[config.mk]
export PLATFORM = asap7
export DESIGN_NAME = spmv_fp_row_accum
export DESIGN_NICKNAME = d
export VERILOG_FILES = /design/src/rtl/spmv_fp_row_accum.sv
export SDC_FILE = /design/constraint.sdc
export NUM_CORES = 1
export LEC_CHECK = 0
export BUFFER_PORTS_ARGS = -buffer_cell BUFx4_ASAP7_75t_R
export CORE_MARGIN = 1.5
export CORE_UTILIZATION = 30
export CORNER = BC
export CTS_BUF_LIST = BUFx8_ASAP7_75t_R
export CTS_CLUSTER_SIZE = 28
export DETAILED_ROUTE_END_ITERATION = 12
export GPL_ROUTABILITY_DRIVEN = 0
export HOLD_SLACK_MARGIN = 5.0
export PLACE_DENSITY = 0.58
export REMOVE_ABC_BUFFERS = 1
export SLEW_MARGIN = 20
export SYNTH_ARGS = -nofsm -noshare
export SYNTH_HDL_FRONTEND = slang
export SYNTH_SLANG_ARGS = --single-unit
[constraint.sdc]
# times in ps, capacitances in fF
create_clock -name i_clk -period 1486 [get_ports i_clk]
set_input_delay 0 -clock i_clk [delete_from_list [all_inputs] [get_ports i_clk]]
set_output_delay 0 -clock i_clk [all_outputs]
set_load 2 [all_outputs]
[src/rtl/spmv_fp_row_accum.sv]
// Streaming floating-point row accumulator: sums each tagged row of products
// and emits one truncated row sum per row through a valid/ready output register.
module spmv_fp_row_accum #(
  parameter int EXP_W = 5,
  parameter int MAN_W = 10,
  parameter int CNT_W = 16,
  localparam int FW = 1 + EXP_W + MAN_W
) (
  input  logic             i_clk,
  input  logic             i_rstn,
  input  logic             i_valid,
  output logic             i_ready,
  input  logic [FW-1:0]    i_data,
  input  logic             i_last,
  output logic             o_valid,
  input  logic             o_ready,
  output logic [FW-1:0]    o_data,
  output logic             o_ovf,
  output logic [CNT_W-1:0] o_row_cnt
);

  localparam int SW      = MAN_W + 1;
  localparam int EXP_MAX = (1 << EXP_W) - 1;

  // Handshake: a product moves on i_valid&i_ready, a row sum on o_valid&o_ready;
  // the output register may be refilled in the same cycle it is taken.
  typedef enum logic {IDLE, ACCUM} state_t;

  state_t          state_q, state_d;
  logic [FW-1:0]   acc_q, acc_d, acc_op;
  logic            accept;

  logic            a_s, b_s, l_s, s_s, b_big;
  logic [EXP_W-1:0] a_e, b_e, l_e, s_e, diff;
  logic [MAN_W-1:0] a_m, b_m, l_m, s_m, man_n;
  logic [SW-1:0]   sig_s;
  logic [SW:0]     sum;
  logic            a_zero, b_zero, a_inf, b_inf;
  int              lz, exp_adj;
  logic [FW-1:0]   add_res;
  logic            add_ovf;

  assign i_ready = ~o_valid | o_ready;
  assign accept  = i_valid & i_ready;

  assign {a_s, a_e, a_m} = acc_op;
  assign {b_s, b_e, b_m} = i_data;
  assign a_zero = (a_e == '0);
  assign b_zero = (b_e == '0);
  assign a_inf  = (a_e == '1);
  assign b_inf  = (b_e == '1);

  // Adder: i_data is the b operand so it wins a full magnitude tie.
  always_comb begin
    add_res = '0;
    add_ovf = 1'b0;
    b_big   = {b_e, b_m} >= {a_e, a_m};
    l_s     = b_big ? b_s : a_s;
    l_e     = b_big ? b_e : a_e;
    l_m     = b_big ? b_m : a_m;
    s_s     = b_big ? a_s : b_s;
    s_e     = b_big ? a_e : b_e;
    s_m     = b_big ? a_m : b_m;
    diff    = l_e - s_e;
    sig_s   = (int'(diff) >= MAN_W + 2) ? '0 : ({1'b1, s_m} >> diff);
    sum     = (l_s == s_s) ? ({1'b0, 1'b1, l_m} + {1'b0, sig_s})
                           : ({1'b0, 1'b1, l_m} - {1'b0, sig_s});
    lz = SW;
    for (int i = 0; i < SW; i++) begin
      if (sum[i]) lz = SW - 1 - i;
    end
    exp_adj = sum[SW] ? int'(l_e) + 1 : int'(l_e) - lz;
    man_n   = sum[SW] ? sum[SW-1:1] : MAN_W'(sum[SW-1:0] << lz);

    if (a_inf || b_inf) begin
      if (a_inf && b_inf) add_res = {(a_s == b_s) ? a_s : 1'b0, {EXP_W{1'b1}}, {MAN_W{1'b0}}};
      else                add_res = {a_inf ? a_s : b_s, {EXP_W{1'b1}}, {MAN_W{1'b0}}};
    end else if (a_zero && b_zero) begin
      add_res = '0;
    end else if (a_zero) begin
      add_res = i_data;
    end else if (b_zero) begin
      add_res = acc_op;
    end else if (sum == '0 || exp_adj <= 0) begin
      add_res = '0;
    end else if (exp_adj >= EXP_MAX) begin
      add_res = {l_s, {EXP_W{1'b1}}, {MAN_W{1'b0}}};
      add_ovf = 1'b1;
    end else begin
      add_res = {l_s, EXP_W'(exp_adj), man_n};
    end
  end

  always_comb begin
    state_d = state_q;
    if (accept) state_d = i_last ? IDLE : ACCUM;
  end

  // IDLE means no partial row, so the accumulator operand is forced to +0.
  always_comb begin
    acc_op = (state_q == IDLE) ? '0 : acc_q;
    acc_d  = acc_q;
    if (accept) acc_d = i_last ? '0 : add_res;
  end

  always_ff @(posedge i_clk) begin
    if (!i_rstn) begin
      state_q   <= IDLE;
      acc_q     <= '0;
      o_valid   <= 1'b0;
      o_data    <= '0;
      o_ovf     <= 1'b0;
      o_row_cnt <= '0;
    end else begin
      state_q <= state_d;
      acc_q   <= acc_d;
      if (accept && i_last) begin
        o_valid <= 1'b1;
        o_data  <= add_res;
      end else if (o_ready) begin
        o_valid <= 1'b0;
      end
      if (accept && add_ovf) o_ovf <= 1'b1;
      if (o_valid && o_ready) o_row_cnt <= o_row_cnt + 1'b1;
    end
  end

endmodule

[asap7_excerpts/config.mk]
# Excerpt of asap7/config.mk
# The design's config.mk overrides what is set with ?=.
export DONT_USE_CELLS          = *x1p*_ASAP7* *xp*_ASAP7*
export DONT_USE_CELLS          += SDF* ICG*
export MIN_ROUTING_LAYER       ?= M2
export MIN_CLK_ROUTING_LAYER   ?= M4
export MAX_ROUTING_LAYER       ?= M7
[asap7_excerpts/tech.lef]
# Excerpt of asap7/lef/asap7_tech_1x_201209.lef
LAYER M1
  TYPE ROUTING ;
  DIRECTION VERTICAL ;
  PITCH 0.036 ;
  WIDTH 0.018 ;
END M1
LAYER M2
  TYPE ROUTING ;
  DIRECTION HORIZONTAL ;
  WIDTH 0.018 ;
  PITCH 0.045 0.036 ;
END M2
LAYER M3
  TYPE ROUTING ;
  DIRECTION VERTICAL ;
  PITCH 0.036 ;
  WIDTH 0.018 ;
END M3
LAYER M4
  TYPE ROUTING ;
  DIRECTION HORIZONTAL ;
  PITCH 0.048 ;
  WIDTH 0.024 ;
END M4
LAYER M5
  TYPE ROUTING ;
  DIRECTION VERTICAL ;
  PITCH 0.048 ;
  WIDTH 0.024 ;
END M5
LAYER M6
  TYPE ROUTING ;
  DIRECTION HORIZONTAL ;
  PITCH 0.064 ;
  WIDTH 0.032 ;
END M6
LAYER M7
  TYPE ROUTING ;
  DIRECTION VERTICAL ;
  PITCH 0.064 ;
  WIDTH 0.032 ;
  TYPE ROUTING ;
  DIRECTION VERTICAL ;
END M7
# Excerpt of asap7/lef/asap7sc7p5t_28_R_1x_220121a.lef
SITE asap7sc7p5t
  CLASS CORE ;
  SIZE 0.054 BY 0.270 ;
END asap7sc7p5t
[asap7_excerpts/setRC.tcl]
# Excerpt of asap7/setRC.tcl
# Resistance in kohm and capacitance in fF, per um of wire. Final timing uses extracted values instead.
set_layer_rc -layer M2 -resistance 4.62311E-02 -capacitance 1.84542E-01
set_layer_rc -layer M3 -resistance 3.63251E-02 -capacitance 1.53955E-01
set_layer_rc -layer M4 -resistance 2.03083E-02 -capacitance 1.89434E-01
set_layer_rc -layer M5 -resistance 1.93005E-02 -capacitance 1.71593E-01
set_layer_rc -layer M6 -resistance 1.18619E-02 -capacitance 1.76146E-01
set_layer_rc -layer M7 -resistance 1.25311E-02 -capacitance 1.47030E-01
set_wire_rc -signal -resistance 3.23151E-02 -capacitance 1.73323E-01
set_wire_rc -clock -resistance 5.13971E-02 -capacitance 1.44549E-01
[asap7_excerpts/cells.lib]
/* An excerpt, not the whole library; the values are those that the flow read. It holds, for a
   selection of cell families, the type with the most instances after synthesis of the first run.
   Some cells of the worst setup path after layout of the first run are included. Some of that
   path's arcs have their delay table, in full. Of an arc's conditions, only those that set its
   delay on the path are kept. Further tables are examples, with their first few index points only.
   Units and nominal conditions, the same in each file, are given once. Other cells, attributes and
   tables are omitted. */
/* asap7/lib/NLDM/asap7sc7p5t_AO_RVT_FF_nldm_211120.lib.gz */
library (asap7sc7p5t_AO_RVT_FF_nldm_211120) {
  delay_model : table_lookup;
  capacitive_load_unit (1,ff);
  leakage_power_unit : "1pW";
  time_unit : "1ps";
  voltage_unit : "1V";
  nom_temperature : 0;
  nom_voltage : 0.77;
  operating_conditions (PVT_0P77V_0C) {
    process : 1;
    temperature : 0;
    voltage : 0.77;
  }
  lu_table_template (delay_template_7x7_x1) {
    variable_1 : input_net_transition;
    variable_2 : total_output_net_capacitance;
  }
  power_lut_template (power_template_7x7_x1) {
    variable_1 : input_transition_time;
    variable_2 : total_output_net_capacitance;
  }
  cell (AO21x1_ASAP7_75t_R) {
    area : 0.08748;
    leakage_power () {
      value : 82.0151;
    }
    pin (Y) {
      direction : output;
      function : "(A1 * A2) + (B)";
      internal_power () {
        related_pin : "B";
        when : "(!A1 * !A2)";
        rise_power (power_template_7x7_x1) {
          index_1 ("5, 10, 20");
          index_2 ("0.72, 1.44");
          values ( \
            "0.124563, 0.130423", \
            "0.118582, 0.123404", \
            "0.11508, 0.119451" \
          );
        }
      }
    }
    pin (A1) {
      direction : input;
      capacitance : 0.620008;
    }
    pin (A2) {
      direction : input;
      capacitance : 0.634173;
    }
    pin (B) {
      direction : input;
      capacitance : 0.634463;
    }
  }
  cell (AOI221x1_ASAP7_75t_R) {
    area : 0.20412;
    pin (Y) {
      direction : output;
      function : "(!A1 * !B1 * !C) + (!A1 * !B2 * !C) + (!A2 * !B1 * !C) + (!A2 * !B2 * !C)";
      timing () {
        related_pin : "A1";
        timing_sense : negative_unate;
        timing_type : combinational;
        when : "(A2 * !B1 * !B2 * !C)";
        cell_fall (delay_template_7x7_x1) {
          index_1 ("5, 10, 20, 40, 80, 160, 320");
          index_2 ("0.72, 1.44, 2.88, 5.76, 11.52, 23.04, 46.08");
          values ( \
            "12.5328, 15.6376, 21.6136, 33.2937, 56.4213, 102.402, 194.267", \
            "13.8651, 16.9801, 22.9439, 34.6932, 57.7887, 103.756, 195.588", \
            "16.8595, 19.87, 26.0233, 37.6974, 60.6706, 106.686, 198.554", \
            "21.8026, 25.5347, 31.8912, 43.6913, 66.817, 112.575, 204.468", \
            "28.4452, 33.286, 41.6383, 55.737, 79.2875, 125.534, 217.021", \
            "37.6504, 43.5941, 54.6151, 72.4931, 102.562, 150.865, 242.074", \
            "51.1755, 58.7341, 72.3962, 95.052, 133.724, 195.108, 292.92" \
          );
        }
      }
    }
    pin (A1) {
      direction : input;
      capacitance : 0.975663;
    }
    pin (A2) {
      direction : input;
      capacitance : 0.929709;
    }
    pin (B1) {
      direction : input;
      capacitance : 0.978058;
    }
    pin (B2) {
      direction : input;
      capacitance : 0.937198;
    }
    pin (C) {
      direction : input;
      capacitance : 0.953341;
    }
  }
}
/* asap7/lib/NLDM/asap7sc7p5t_INVBUF_RVT_FF_nldm_220122.lib.gz */
library (asap7sc7p5t_INVBUF_RVT_FF_nldm_211120) {
  cell (INVx1_ASAP7_75t_R) {
    area : 0.04374;
    leakage_power () {
      value : 32.6162;
    }
    pin (Y) {
      direction : output;
      function : "!A";
    }
    pin (A) {
      direction : input;
      capacitance : 0.683716;
    }
  }
}
/* asap7/lib/NLDM/asap7sc7p5t_SIMPLE_RVT_FF_nldm_211120.lib.gz */
library (asap7sc7p5t_SIMPLE_RVT_FF_nldm_250407) {
  lu_table_template (delay_template_7x7) {
    variable_1 : input_net_transition;
    variable_2 : total_output_net_capacitance;
  }
  cell (AND3x1_ASAP7_75t_R) {
    area : 0.08748;
    cell_leakage_power : 64.4823;
    leakage_power () {
      value : 64.4823;
    }
    pin (Y) {
      direction : output;
      function : "(A * B * C)";
    }
    pin (A) {
      direction : input;
      capacitance : 0.653322;
    }
    pin (B) {
      direction : input;
      capacitance : 0.612447;
    }
    pin (C) {
      direction : input;
      capacitance : 0.645417;
    }
  }
  cell (AND5x1_ASAP7_75t_R) {
    area : 0.11664;
    pin (Y) {
      direction : output;
      function : "(A * B * C * D * E)";
      timing () {
        related_pin : "B";
        timing_sense : positive_unate;
        timing_type : combinational;
        cell_fall (delay_template_7x7) {
          index_1 ("5, 10, 20, 40, 80, 160, 320");
          index_2 ("5.76, 11.52, 23.04, 46.08, 92.16, 184.32, 368.64");
          values ( \
            "26.2558, 39.6403, 66.2557, 119.491, 225.896, 438.66, 864.221", \
            "28.0011, 41.3929, 68.0128, 121.248, 227.636, 440.418, 865.937", \
            "31.2424, 44.6321, 71.2756, 124.526, 230.885, 443.689, 869.241", \
            "36.1898, 49.6001, 76.2521, 129.475, 235.871, 448.601, 874.169", \
            "42.964, 56.4049, 83.0857, 136.298, 242.744, 455.491, 881.124", \
            "52.4327, 65.8975, 92.5747, 145.817, 252.199, 465.069, 890.685", \
            "65.6329, 79.2526, 105.975, 159.234, 265.634, 478.262, 903.733" \
          );
        }
      }
    }
    pin (A) {
      direction : input;
      capacitance : 0.565781;
    }
    pin (B) {
      direction : input;
      capacitance : 0.521039;
    }
    pin (C) {
      direction : input;
      capacitance : 0.519626;
    }
    pin (D) {
      direction : input;
      capacitance : 0.519304;
    }
    pin (E) {
      direction : input;
      capacitance : 0.560405;
    }
  }
  cell (OR3x1_ASAP7_75t_R) {
    area : 0.08748;
    cell_leakage_power : 72.8067;
    leakage_power () {
      value : 72.8067;
    }
    pin (Y) {
      direction : output;
      function : "(A) + (B) + (C)";
    }
    pin (A) {
      direction : input;
      capacitance : 0.653695;
    }
    pin (B) {
      direction : input;
      capacitance : 0.613187;
    }
    pin (C) {
      direction : input;
      capacitance : 0.646268;
    }
  }
}
=== Cells and area after synthesis of the first run, for the excerpt's cell types ===
{| class="wikitable"
|+ Instances and area
! library cell !! number !! area of all instances (um2)
|-
| AO21x1 || 85 || 7.436
|-
| AND3x1 || 76 || 6.648
|-
| INVx1 || 74 || 3.237
|-
| OR3x1 || 63 || 5.511
|-
| AND5x1 || 9 || 1.050
|-
| AOI221x1 || 4 || 0.816
|-
| other types (46) || 680 || 88.253
|-
| all cells || 991 || 112.951
|}

=== Slew, load and delay along the final worst setup path of the first run ===
Loads are pin plus wire capacitance. Wire resistance can move a delay away from a plain table lookup.

* Kind: register to register
* Launch clock arrival: 37.7 ps

{| class="wikitable"
|+ Arc by arc
! library cell !! timing arc !! edge in and out !! wire delay to the input (ps) !! input transition (ps) !! load capacitance (fF) !! arc delay (ps) !! arrival at the output (ps)
|-
| DFFHQNx1 || CLK to QN || rise to rise || 0.0 || 14.5 || 9.09 || 63.1 || 100.8
|-
| BUFx3 || A to Y || rise to rise || 1.0 || 63.3 || 30.32 || 44.6 || 146.3
|-
| OR2x2 || A to Y || rise to rise || 9.7 || 75.3 || 5.12 || 33.8 || 189.8
|-
| XNOR2x2 || B to Y || rise to rise || 0.3 || 20.1 || 3.41 || 27.3 || 217.4
|-
| AND2x2 || B to Y || rise to rise || 0.2 || 14.9 || 2.96 || 19.9 || 237.5
|-
| AND3x1 || A to Y || rise to rise || 0.1 || 13.1 || 2.28 || 23.2 || 260.9
|-
| NAND3x1 || A to Y || rise to fall || 0.2 || 18.6 || 17.28 || 40.7 || 301.8
|-
| NAND2x1 || B to Y || fall to rise || 1.5 || 85.6 || 22.26 || 87.1 || 390.4
|-
| AOI221x1 || A1 to Y || rise to fall || 10.1 || 155.2 || 10.46 || 94.9 || 495.3
|-
| OA211x2 || B to Y || fall to fall || 1.2 || 135.5 || 0.74 || 58.6 || 555.1
|-
| OR4x2 || A to Y || fall to fall || 0.1 || 13.1 || 5.33 || 37.3 || 592.5
|-
| NAND2x1 || B to Y || fall to rise || 0.4 || 23.0 || 0.68 || 10.3 || 603.2
|-
| (+16 left out) || -- || -- || -- || -- || -- || -- || --
|-
| FAx1 || B to CON || fall to rise || 0.5 || 29.5 || 4.01 || 39.5 || 1025.3
|-
| AND2x2 || A to Y || rise to rise || 0.2 || 62.0 || 2.45 || 23.6 || 1049.0
|-
| AND4x1 || D to Y || rise to rise || 0.2 || 12.6 || 0.88 || 23.0 || 1072.2
|-
| OR3x1 || C to Y || rise to rise || 0.1 || 12.1 || 0.73 || 12.9 || 1085.2
|-
| AO32x2 || A3 to Y || rise to rise || 0.1 || 7.0 || 4.59 || 26.9 || 1112.1
|-
| AO21x1 || A2 to Y || rise to rise || 0.4 || 21.8 || 1.13 || 17.5 || 1130.0
|-
| XNOR2x2 || B to Y || rise to fall || 0.1 || 12.1 || 0.75 || 24.9 || 1155.0
|-
| AND5x1 || B to Y || fall to fall || 0.1 || 7.4 || 2.54 || 19.4 || 1174.5
|-
| AO21x2 || A2 to Y || fall to fall || 0.4 || 16.1 || 5.81 || 25.8 || 1200.7
|-
| OR3x1 || B to Y || fall to fall || 1.5 || 20.6 || 0.80 || 22.8 || 1225.1
|-
| AO221x1 || B1 to Y || fall to fall || 0.1 || 9.6 || 2.57 || 25.8 || 1251.0
|-
| OAI22x1 || B2 to Y || fall to rise || 0.3 || 19.4 || 0.77 || 13.3 || 1264.6
|}

* Arrival: 1264.6 ps
* Required time: 1510.9 ps
* Path slack: 246.2 ps

==> impl_summary.txt, run 1 <==
----------------------------------------------------
[Critical path]
  Peak per-stage delay on the critical path ... 95 ps
  Crit path max-delay cell type ... AOI221x1
  Data arrival time at the worst-slack endpoint ... 1265 ps
  Type of element capturing the critical path ... flip-flop
  Largest fanout of any net on the critical path ... 32
  Startpoint type of the worst setup path ... flip-flop
  Data required time at the worst endpoint ... 1511 ps
  Class of the most critical setup path ... flip-flop to flip-flop

[Yosys]
  Sequential fraction of the synthesis area ... 13.2%
  Area share of and/or/nand/nor cells after synthesis ... 33.4%
  Average footprint of a synthesized cell ... 0.114 um2
  Synthesized cell area ... 113 um2
  Unique cell type count in the Yosys netlist ... 52
  Instance count of the mapped netlist ... 991
  Share of the synthesized area in compound gates (AO/OA/AOI/OAI) ... 40.7%
  Post-synthesis cell type with the largest combined area ... DFFHQNx1
  Most frequently used flop master after synthesis ... DFFHQNx1
  Dominant combinational cell family by area after synthesis ... compound AO/OA/AOI/OAI gates
  Fraction of synthesized cell area in xor and xnor cells ... 4.27%
  Share of synthesized cell area in full adder, half adder and majority cells ... 1.24%
  Share of synthesized flip-flops with an asynchronous set or reset ... 0%
  Post-synthesis sequential element count ... 51
  Cell types with the largest area share after synthesis ... DFFHQNx1 13%, AO21x1 6.6%, AND3x1 5.9%
  Number of warnings issued by yosys ... 1
  Yosys top cell area share ... 13.2%

[STA]
  Setup repair after global routing missed its margin ... false
  Worst max-slew margin expressed relative to the limit ... 47.2%
  Period Utilization, post-route ... 83.4%
  Pins over their slew limit ... 0
  Slew @ Worst Pin ... 169 ps
  Number of hold violations in the final report ... 0
  Max frequency ... 807 MHz
  Final setup violating endpoints ... 0
  Final TNS setup ... 0 ps
  Final min period ... 1240 ps
  Worst clock skew ... 2.78 ps

[Global routing]
  GR M4 Demand/Resource ... 1.79%
  Maximum number of pins on one net before global-route repair ... 33
  Most Used Layer, Global Route ... M2
  Global-route congestion overflow total ... 0
  First-pass GRT wire length ... 4670 um
  Via count of the first global-routing pass ... 8529
  M3 Resource Use GR ... 14.7%
  Overall fraction of global-route tracks in use ... 7.08%
  M2 track demand over resource ... 16.6%

[Route]
  Number of iterations in the first detailed-routing pass ... 5
  Detailed-routing wirelength on M2 ... 1170 um
  Post-DR vias/cell ... 8.71
  Count of unresolved DRC violations after routing ... 0
  Average wire per standard cell ... 2.71 um
  Routed wire length on M4 ... 339 um
  Via count ... 10000
  Remaining antenna violation count after routing ... 0
  Post-detailed-routing wire length ... 3110 um
  M3 WL post-DR ... 1550 um
  DRC marker count from the first detailed-route iteration ... 288

[Final layout]
  Final non-filler cell area ... 120 um2
  Layout-stage area growth over the synthesis result ... 6.11%
  Commonest cells after routing, fill and taps aside ... 85 x AO21x1, 76 x AND3x1, 75 x INVx1
  Final layout net count ... 1029
  Layout cell share with drive strength beyond 1 ... 34.2%
  Number of diodes ... 0
  Most common cell after layout, fill and taps aside ... AO21x1

[Placed design]
  Count of input and output buffers ... 55
  Estimated wirelength of the detail-placed design ... 2450 um
  Standard cell area after detailed placement ... 118 um2

[Clock network]
  H-tree levels ... 2
  Number of buffers added by the clock tree synthesis step ... 5
  TritonCTS clock tree ... done
  Worst-case clock buffer depth ... 2
  Worst-skew pair later-pin latency ... 39 ps
  CTS clock-pin slew for the worst setup and hold paths ... 15 ps
  Number of resized instances in the post-cts repair step ... 0
  Clk root buf ... BUFx8
  Total clock sinks ... 51

[Die]
  Top Ports ... 56
  Die Outline Area ... 502 um2
  Die Y ... 22.4 um
  Cell row count ... 71
  Die boundary width ... 22.4 um
  Effective utilization at floorplan ... 30.4%
  Std-Cell Core Area ... 372 um2

[Run]
  Number of max-cap violations ... 0

[Power and ir drop]
  Pwr per Cell Area ... 3110 nW/um2
  Leakage power ... 76.1 nW
  Worst vdd rail ir drop ... 1.07 mV

[Run status]
  Result of the run ... complete, no violations

[Hold path]
  Min-Delay Path Class ... input pin to flip-flop

----------------------------------------------------
worst paths after layout:
check                           startpoint         end  slack (ps)  cells past startpoint
worst max-delay path               state_q   o_data[1]         246                     39
worst min-delay path             i_data[2]   o_data[2]           7                      4
worst max register to register     state_q   o_data[1]         246                     39
worst min register to register  o_data[15]  o_data[15]          36                      1
cell usage after synthesis (25+ instances only):
cell	n
AOI21x1	27
XNOR2x2	25
AO221x1	36
OR3x1	63
DFFHQNx1	51
BUFx2	48
OA211x2	29
AO21x1	85
OR2x2	35
NOR2x1	37
AND2x2	61
AND3x1	76
NAND2x1	56
INVx1	74
OAI22x1	35
OA21x2	58
cells by family after synthesis:
family / after synthesis
and+or+nand+nor: 400
adders and majority gates: 9
buffers and inverters: 135
xor gates and xnor gates: 30
AOI/OAI and AO/OA: 366
DFF: 51
layer usage:
metal / up-vias / share of wire (%)
M7: - / 0
M6: 0 / 0
M5: 0 / 1.7
M4: 54 / 11
M3: 727 / 50
M2: 5487 / 38
M1: 3734 / -
through the flow:
stage	total power [mW]	worst slack [ps]	cells	hold WS, ps	util [%]
2_1_floorplan	0.296	292	931	-0.538	-
3_3_place_gp	0.336	297	1129	24.3	31.7
3_5_place_dp	0.334	284	1129	24.8	31.7
4_1_cts	0.370	272	1148	5.88	32.2
5_1_grt	0.383	217	1148	6.64	32.2
6_report	0.373	246	1148	7.33	32.2
timing repair:
action                    CTS  global route
hold endpoints to repair   25             0
hold buffers               11             0
setup buffers               0             0
state kept, by name, summed over array words and instances (netlist names):
name,count
o_valid,1
state_q,1
o_row_cnt,16
o_ovf,1
o_data,16
acc_q,16
critical path, delay by kind of cell, from the launching register on:
| family | cells | cell delay, ps |
|---|---|---|
| buffers and inverters | 4 | 110 |
| AOI/OAI and AO/OA | 12 | 395 |
| DFF | 1 | 63 |
| xor gates and xnor gates | 3 | 76 |
| adders and majority gates | 3 | 93 |
| and+or+nand+nor | 17 | 457 |
layout make-up:
cell class                 count  area, um2
fill                        1762        252
multi-input combinational    805       89.9
sequential                    51       14.9
timing repair buffer          67       6.50
tap                          142       4.14
inverter                      75       3.30
clock buffer                   5      0.875
clock inverter                 3      0.248
power breakdown:
group | switching (mW) | total, mW | internal [mW]
Clock | 0.0187 | 0.0352 | 0.0166
Combinational | 0.155 | 0.278 | 0.123
Sequential | 0.00355 | 0.0595 | 0.0560
Total | 0.178 | 0.373 | 0.195
Power figures use the tool's default switching activity.
==> run 2: changes to the inputs <==
==> constraint.sdc (replaced) <==
# times in ps, capacitances in fF
create_clock -name i_clk -period 1230 [get_ports i_clk]
set_input_delay 0 -clock i_clk [delete_from_list [all_inputs] [get_ports i_clk]]
set_output_delay 0 -clock i_clk [all_outputs]
set_load 2 [all_outputs]
==> run 2 against run 1 <==
Power is 21% higher. Sequential cell count stayed put. Die area stayed put. Register-to-register slack worse by 190 ps. Global-route usage hardly changed. Sequential share of layout area is 0.060 points lower. Clock power is 25% higher. Combinational power is 21% higher. Core utilization is 0.16 points higher. Routed wire length is 0.26% lower. Worst setup slack worse by 190 ps. Non-clock buffer count is 4 higher. Critical path type unchanged. Largest cell class unchanged. Largest power group unchanged. Highest routed layer unchanged.
==> impl_summary.txt, run 2 (synthesized netlist as in run 1, its figures left out) <==
----------------------------------------------------
[Run status]
  Result of the run ... complete, no violations

[Route]
  Remaining antenna violation count after routing ... 0 (unchanged)
  Post-DR vias/cell ... 8.69 (-0.21%)
  DRC marker count from the first detailed-route iteration ... 251 (-13%)
  Number of iterations in the first detailed-routing pass ... 4 (-1)
  Average wire per standard cell ... 2.69 um (-0.60%)
  Post-detailed-routing wire length ... 3100 um (-0.26%)
  Count of unresolved DRC violations after routing ... 0 (unchanged)
  Via count ... 10000 (+0.14%)

[Power and ir drop]
  Worst vdd rail ir drop ... 1.05 mV (-1.7%)
  Leakage power ... 76.5 nW (+0.51%)
  P_int ... 0.236 mW (+21%)
  Share of power burned in the clock network ... 9.7% (+0.2 points)
  Pwr per Cell Area ... 3760 nW/um2 (+21%)
  Combinational fraction of design power ... 74.3% (-0.3 points)
  Switching share of power ... 47.8% (+0.11 points)
  Seq pwr share ... 16.0% (about the same)
  Net switching component of the power ... 0.216 mW (+22%)

[Clock network]
  Number of buffers added by the clock tree synthesis step ... 5 (unchanged)
  TritonCTS clock tree ... done
  CTS clock-pin slew for the worst setup and hold paths ... 15 ps (about the same)
  Clk root buf ... BUFx8
  H-tree levels ... 2 (unchanged)
  Total clock sinks ... 51 (unchanged)
  Number of setup buffers added after CTS ... 0 (unchanged)
  Worst-case clock buffer depth ... 2 (unchanged)
  Post-CTS Hold Fix Bufs ... 12 (+1)
  Worst-skew pair later-pin latency ... 38 ps (about the same)
  Number of resized instances in the post-cts repair step ... 0 (unchanged)

[STA]
  Worst max-slew margin expressed relative to the limit ... 47.2% (about the same)
  Final worst slack ... 60.4 ps (-186 ps)
  Slew @ Worst Pin ... 169 ps (+0.0653 ps)
  Final setup violating endpoints ... 0 (unchanged)
  Final hold slack ... 7.46 ps (+0.132 ps)
  Final min period ... 1170 ps (-70.1 ps)
  Pins over their slew limit ... 0 (unchanged)
  Max frequency ... 855 MHz (+6.0%)
  Setup repair after global routing missed its margin ... false
  Period Utilization, post-route ... 95.1% (+12 points)
  Final TNS setup ... 0 ps (unchanged)
  Worst clock skew ... 2.23 ps (-0.546 ps)
  Number of hold violations in the final report ... 0 (unchanged)

[Placed design]
  Post-placement setup slack ... 81.2 ps (-203 ps)
  Count of input and output buffers ... 55 (unchanged)
  Cell total after placement ... 1132 (+0.27%)
  Estimated wirelength of the detail-placed design ... 2440 um (-0.50%)

[Global routing]
  Overall fraction of global-route tracks in use ... 7.09% (+0.013 points)
  First-pass GRT wire length ... 4700 um (+0.73%)
  Global-route congestion overflow total ... 0 (unchanged)
  Maximum number of pins on one net before global-route repair ... 24 (-27%)
  Via count of the first global-routing pass ... 8574 (+0.53%)

[Final layout]
  Layout-stage area growth over the synthesis result ... 6.62%
  Layout filler cell count ... 1759 (-0.17%)
  Regs by FF count ... acc_q x16, o_data x16, o_row_cnt x16
  Commonest cells after routing, fill and taps aside ... 85 x AO21x1, 76 x AND3x1, 74 x INVx1
  Combined flip-flop and latch cell area ... 14.9 um2 (unchanged)
  Multi-input gate area ... 89.9 um2 (unchanged)
  Final Instance Count excl. Fillers ... 1152 (+0.35%)
  Most common cell after layout, fill and taps aside ... AO21x1
  Layout cell share with drive strength beyond 1 ... 34.6% (+0.36 points)
  Number of diodes ... 0 (unchanged)
  Final layout net count ... 1033 (+0.39%)

[Run]
  Number of max-cap violations ... 0 (unchanged)

[Critical path]
  Crit path max-delay cell type ... DFFHQNx1
  Reg-to-reg critical path endpoint ... o_data[4]
  Worst R2R Setup Slack ... 60 ps (-186 ps)
  Peak per-stage delay on the critical path ... 92 ps (-3 ps)
  Reg-to-reg startpoint ... state_q
  Startpoint type of the worst setup path ... flip-flop
  Data required time at the worst endpoint ... 1256 ps (-255 ps)
  Type of element capturing the critical path ... flip-flop
  Largest fanout of any net on the critical path ... 22 (-31%)
  Class of the most critical setup path ... flip-flop to flip-flop
  Data arrival time at the worst-slack endpoint ... 1195 ps (-69 ps)
  Worst Reg2Reg Path Length in Cells ... 38 (-2.6%)

[Die]
  Std-Cell Core Area ... 372 um2 (unchanged)
  Die Y ... 22.4 um (unchanged)
  Top Ports ... 56 (unchanged)
  Die Outline Area ... 502 um2 (unchanged)
  Cell row count ... 71 (unchanged)
  Effective utilization at floorplan ... 30.4% (unchanged)
  Die boundary width ... 22.4 um (unchanged)

[Hold path]
  Number of cells on the worst hold path ... 4 (unchanged)
  Startpoint of the tightest hold check path ... i_data[5]
  End of the worst hold path ... o_data[5]
  Min-Delay Path Class ... input pin to flip-flop

----------------------------------------------------
## run 2: cell count changes in the layout (fill, tap and decap cells not counted)
cell          delta
INVx1            -1
INVx2            +1
BUFx2            +1
CKINVDCx6p67     +1
INVx6            -1
BUFx3            +3
## run 2: stage by stage
| stage | area (um2) | utilization (%) | total power [mW] |
|---|---|---|---|
| after global routing | 120 | 32.4 | 0.466 |
| after detailed placement | 118 | 31.8 | 0.404 |
| after CTS | 120 | 32.4 | 0.449 |
| final | 120 | 32.4 | 0.452 |
| after global placement | 118 | 31.8 | 0.406 |
| after floorplan | 108 | - | 0.358 |
## run 2: area by class of cell
| class | instances | share of cell area, % |
|---|---|---|
| inverters | 75 | 2.74 |
| multi-input cells | 805 | 74.7 |
| well taps | 142 | 3.44 |
| repair buffers | 71 | 5.68 |
| clock inverters | 3 | 0.412 |
| clock buffers | 5 | 0.726 |
| flip-flops and latches | 51 | 12.3 |
## run 2: worst max-delay path: cells and delay by family (launching register included)
family          cells  cell delay (ps)
xor+xnor            2               49
fa+ha+maj           3               96
buf+inv             3               66
compound gates     13              389
flops               1               92
simple gates       17              450
## run 2: how the worst max path moves through the flow
| stage | start | to | slack, ps |
|---|---|---|---|
| final | state_q | o_data[4] | 60 |
| after global routing | state_q | o_data[3] | 23 |
| after CTS | state_q | o_data[3] | 72 |
| after detailed placement | state_q | o_data[4] | 81 |
| after global placement | state_q | o_data[4] | 98 |
| after floorplan | state_q | o_data[1] | 36 |
## run 2: routing by layer
| layer | wire, um | global-route usage (%) | vias to the layer above | share of wire [%] |
|---|---|---|---|---|
| M7 | 0 | 0 | - | 0 |
| M1 | - | - | 3743 | - |
| M5 | 52 | 0.910 | 0 | 1.7 |
| M6 | 0 | 0 | 0 | 0 |
| M4 | 357 | 1.99 | 66 | 12 |
| M3 | 1530 | 14.6 | 679 | 49 |
| M2 | 1160 | 16.6 | 5528 | 38 |
## run 2: power by group through the flow
| stage | combinational [mW] | clock [mW] | sequential [mW] |
|---|---|---|---|
| 2_1_floorplan | 0.283 | 0 | 0.0741 |
| 3_3_place_gp | 0.332 | 0 | 0.0744 |
| 3_5_place_dp | 0.330 | 0 | 0.0744 |
| 4_1_cts | 0.332 | 0.0445 | 0.0723 |
| 5_1_grt | 0.347 | 0.0461 | 0.0725 |
| 6_report | 0.336 | 0.0440 | 0.0722 |
==> run 3: changes to the inputs <==
--- a/config.mk
+++ b/config.mk
@@ -6,7 +6,6 @@
 export NUM_CORES = 1
 export LEC_CHECK = 0
 export BUFFER_PORTS_ARGS = -buffer_cell BUFx4_ASAP7_75t_R
-export CORE_MARGIN = 1.5
 export CORE_UTILIZATION = 30
 export CORNER = BC
 export CTS_BUF_LIST = BUFx8_ASAP7_75t_R
==> run 3 against run 2 <==
Worst setup slack gained 7.0 ps. Power shrank 0.42%. Routed wire length shrank 1.8%. Final area is the same. Sequential share of layout area is the same. First-iteration DRC count shrank 5.2%. Critical path depth is the same. Fmax grew 0.60%. Clock skew grew 0.16 ps. Global-route usage grew 0.67 points. Largest cell class unchanged. Highest routed layer unchanged.
==> impl_summary.txt, run 3 (synthesized netlist as in run 1, its figures left out) <==
----------------------------------------------------
[Run status]
  Result of the run ... complete, no violations

[Final layout]
  Commonest cells after routing, fill and taps aside ... 85 x AO21x1, 76 x AND3x1, 74 x INVx1
  Layout cell share with drive strength beyond 1 ... 34.6% (unchanged)
  Regs by FF count ... acc_q x16, o_data x16, o_row_cnt x16
  Layout filler cell count ... 1760 (+0.057%)
  Number of diodes ... 0 (unchanged)
  Final non-filler cell area ... 120 um2 (unchanged)
  Final layout net count ... 1033 (unchanged)
  Layout Utilization ... 32.5% (+0.091 points)
  Layout-stage area growth over the synthesis result ... 6.62% (unchanged)
  Most common cell after layout, fill and taps aside ... AO21x1

[Placed design]
  Count of input and output buffers ... 55 (unchanged)
  Standard cell area after detailed placement ... 118 um2 (about the same)
  Estimated wirelength of the detail-placed design ... 2420 um (-0.74%)

[Critical path]
  Largest fanout of any net on the critical path ... 22 (unchanged)
  Worst Reg2Reg Path Length in Cells ... 38 (unchanged)
  Data required time at the worst endpoint ... 1255 ps (about the same)
  Beginning of the critical path ... state_q
  Peak per-stage delay on the critical path ... 81 ps (-11 ps)
  Data arrival time at the worst-slack endpoint ... 1187 ps (-8 ps)
  Type of element capturing the critical path ... flip-flop
  Startpoint type of the worst setup path ... flip-flop
  Capture point of the critical path ... o_data[3]
  Class of the most critical setup path ... flip-flop to flip-flop
  Total number of cells along the worst setup path ... 38 (unchanged)
  CP bufs+invs ... 3 (unchanged)
  Worst R2R Setup Slack ... 67 ps (+7 ps)
  Crit path max-delay cell type ... DFFHQNx1
  Reg-to-reg startpoint ... state_q
  Gate family responsible for the most delay along the worst path ... simple AND/OR/NAND/NOR gates
  Reg-to-reg critical path endpoint ... o_data[3]

[Global routing]
  Maximum number of pins on one net before global-route repair ... 24 (unchanged)
  First-pass GRT wire length ... 4640 um (-1.2%)
  Overall fraction of global-route tracks in use ... 7.76% (+0.67 points)
  Global-route congestion overflow total ... 0 (unchanged)
  Via count of the first global-routing pass ... 8569 (-0.058%)

[Route]
  Via count ... 9942 (-0.74%)
  Remaining antenna violation count after routing ... 0 (unchanged)
  Post-DR vias/cell ... 8.63 (-0.74%)
  Average wire per standard cell ... 2.64 um (-1.8%)
  DRC marker count from the first detailed-route iteration ... 238 (-5.2%)
  Post-detailed-routing wire length ... 3040 um (-1.8%)
  Count of unresolved DRC violations after routing ... 0 (unchanged)
  Number of iterations in the first detailed-routing pass ... 4 (unchanged)

[Clock network]
  Number of buffers added by the clock tree synthesis step ... 5 (unchanged)
  Worst-case clock buffer depth ... 2 (unchanged)
  Clk root buf ... BUFx8
  CTS clock-pin slew for the worst setup and hold paths ... 15 ps (about the same)
  Worst-skew pair later-pin latency ... 38 ps (about the same)
  TritonCTS clock tree ... done
  Total clock sinks ... 51 (unchanged)
  H-tree levels ... 2 (unchanged)
  Number of resized instances in the post-cts repair step ... 0 (unchanged)

[STA]
  Worst clock skew ... 2.39 ps (+0.161 ps)
  Final min period ... 1163 ps (-7.01 ps)
  Slew @ Worst Pin ... 170 ps (+0.969 ps)
  Final setup violating endpoints ... 0 (unchanged)
  Worst max-slew margin expressed relative to the limit ... 46.9% (-0.30 points)
  Max frequency ... 860 MHz (+0.60%)
  Period Utilization, post-route ... 94.5% (-0.57 points)
  Final TNS setup ... 0 ps (unchanged)
  Setup repair after global routing missed its margin ... false
  Number of hold violations in the final report ... 0 (unchanged)
  Pins over their slew limit ... 0 (unchanged)

[Die]
  Die boundary width ... 21.4 um (-4.5%)
  Top Ports ... 56 (unchanged)
  Die Y ... 21.4 um (-4.5%)
  Effective utilization at floorplan ... 30.5% (+0.085 points)
  Die Outline Area ... 458 um2 (-8.7%)
  Std-Cell Core Area ... 371 um2 (-0.28%)
  Cell row count ... 71 (unchanged)

[Power and ir drop]
  Worst vdd rail ir drop ... 0.961 mV (-8.5%)
  Leakage power ... 76.6 nW (about the same)
  Pwr per Cell Area ... 3740 nW/um2 (-0.42%)

[Hold path]
  Min-Delay Path Class ... input pin to flip-flop

[Run]
  Number of max-cap violations ... 0 (unchanged)

----------------------------------------------------
-- run 3: cell count changes in the layout (fill, tap and decap cells not counted) --
cell / delta
BUFx2: -1
CKINVDCx5p33: +1
INVx2: -1
BUFx3: +1
CKINVDCx6p67: -1
INVx3: +1
-- run 3: repair_timing --
item                                   in CTS  in global routing
hold buffers                               11                  0
endpoints found under the hold margin      25                  0
setup buffers                               0                  0
-- run 3: cell type report --
| type | instances | area (um2) | share of cell area [%] |
|---|---|---|---|
| timing repair buffer | 71 | 6.85 | 5.69 |
| sequential | 51 | 14.9 | 12.3 |
| clock inverter | 3 | 0.481 | 0.400 |
| tap | 142 | 4.14 | 3.44 |
| clock buffer | 5 | 0.875 | 0.726 |
| multi-input combinational | 805 | 89.9 | 74.7 |
| inverter | 75 | 3.30 | 2.74 |
-- run 3: worst min path at each step --
stage / startpoint / end / slack [ps] / cells after the start
floorplan: i_rstn / o_row_cnt[0] / -0.5 / 1
global placement: i_last / o_valid / 24 / 3
detailed placement: i_last / o_valid / 24 / 3
CTS: i_valid / state_q / 6 / 4
global route: i_data[15] / o_data[15] / 7 / 4
finish: i_valid / state_q / 7 / 4
-- run 3: per-stage QoR --
stage | hold WS (ps) | instances | worst slack [ps] | power, mW
after detailed placement | 24.3 | 1133 | 91.3 | 0.404
after global placement | 24.4 | 1133 | 106 | 0.406
final | 6.55 | 1152 | 67.4 | 0.450
after floorplan | -0.538 | 931 | 36.2 | 0.358
after global routing | 6.71 | 1152 | 29.4 | 0.466
after CTS | 6.15 | 1152 | 82.4 | 0.449
-- run 3: power by group --
group          leakage [nW]  total, mW  internal (mW)  switching (mW)
logic                  67.2      0.335          0.148           0.187
clock network         0.969     0.0432         0.0202          0.0230
registers              8.36     0.0721         0.0676         0.00444
-- run 3: routing by layer --
layer | vias to the layer above | GRT usage (%) | part of all wire (%) | wire length [um]
M1 | 3742 | - | - | -
M2 | 5513 | 18.9 | 39 | 1190
M3 | 650 | 15.7 | 49 | 1490
M4 | 37 | 1.84 | 10 | 319
M5 | 0 | 0.956 | 1.2 | 38
M6 | 0 | 0 | 0 | 0
M7 | - | 0 | 0 | 0
-- run 3: worst reg2reg max path, delay by kind of cell (launching register included) --
kind / cells / stage delay (ps)
AND/OR/NAND/NOR: 17 / 459
AO/OA/AOI/OAI: 13 / 398
adder cells (fa/ha/maj): 3 / 94
flip-flops: 1 / 81
buffers and inverters: 3 / 68
XOR/XNOR: 2 / 49
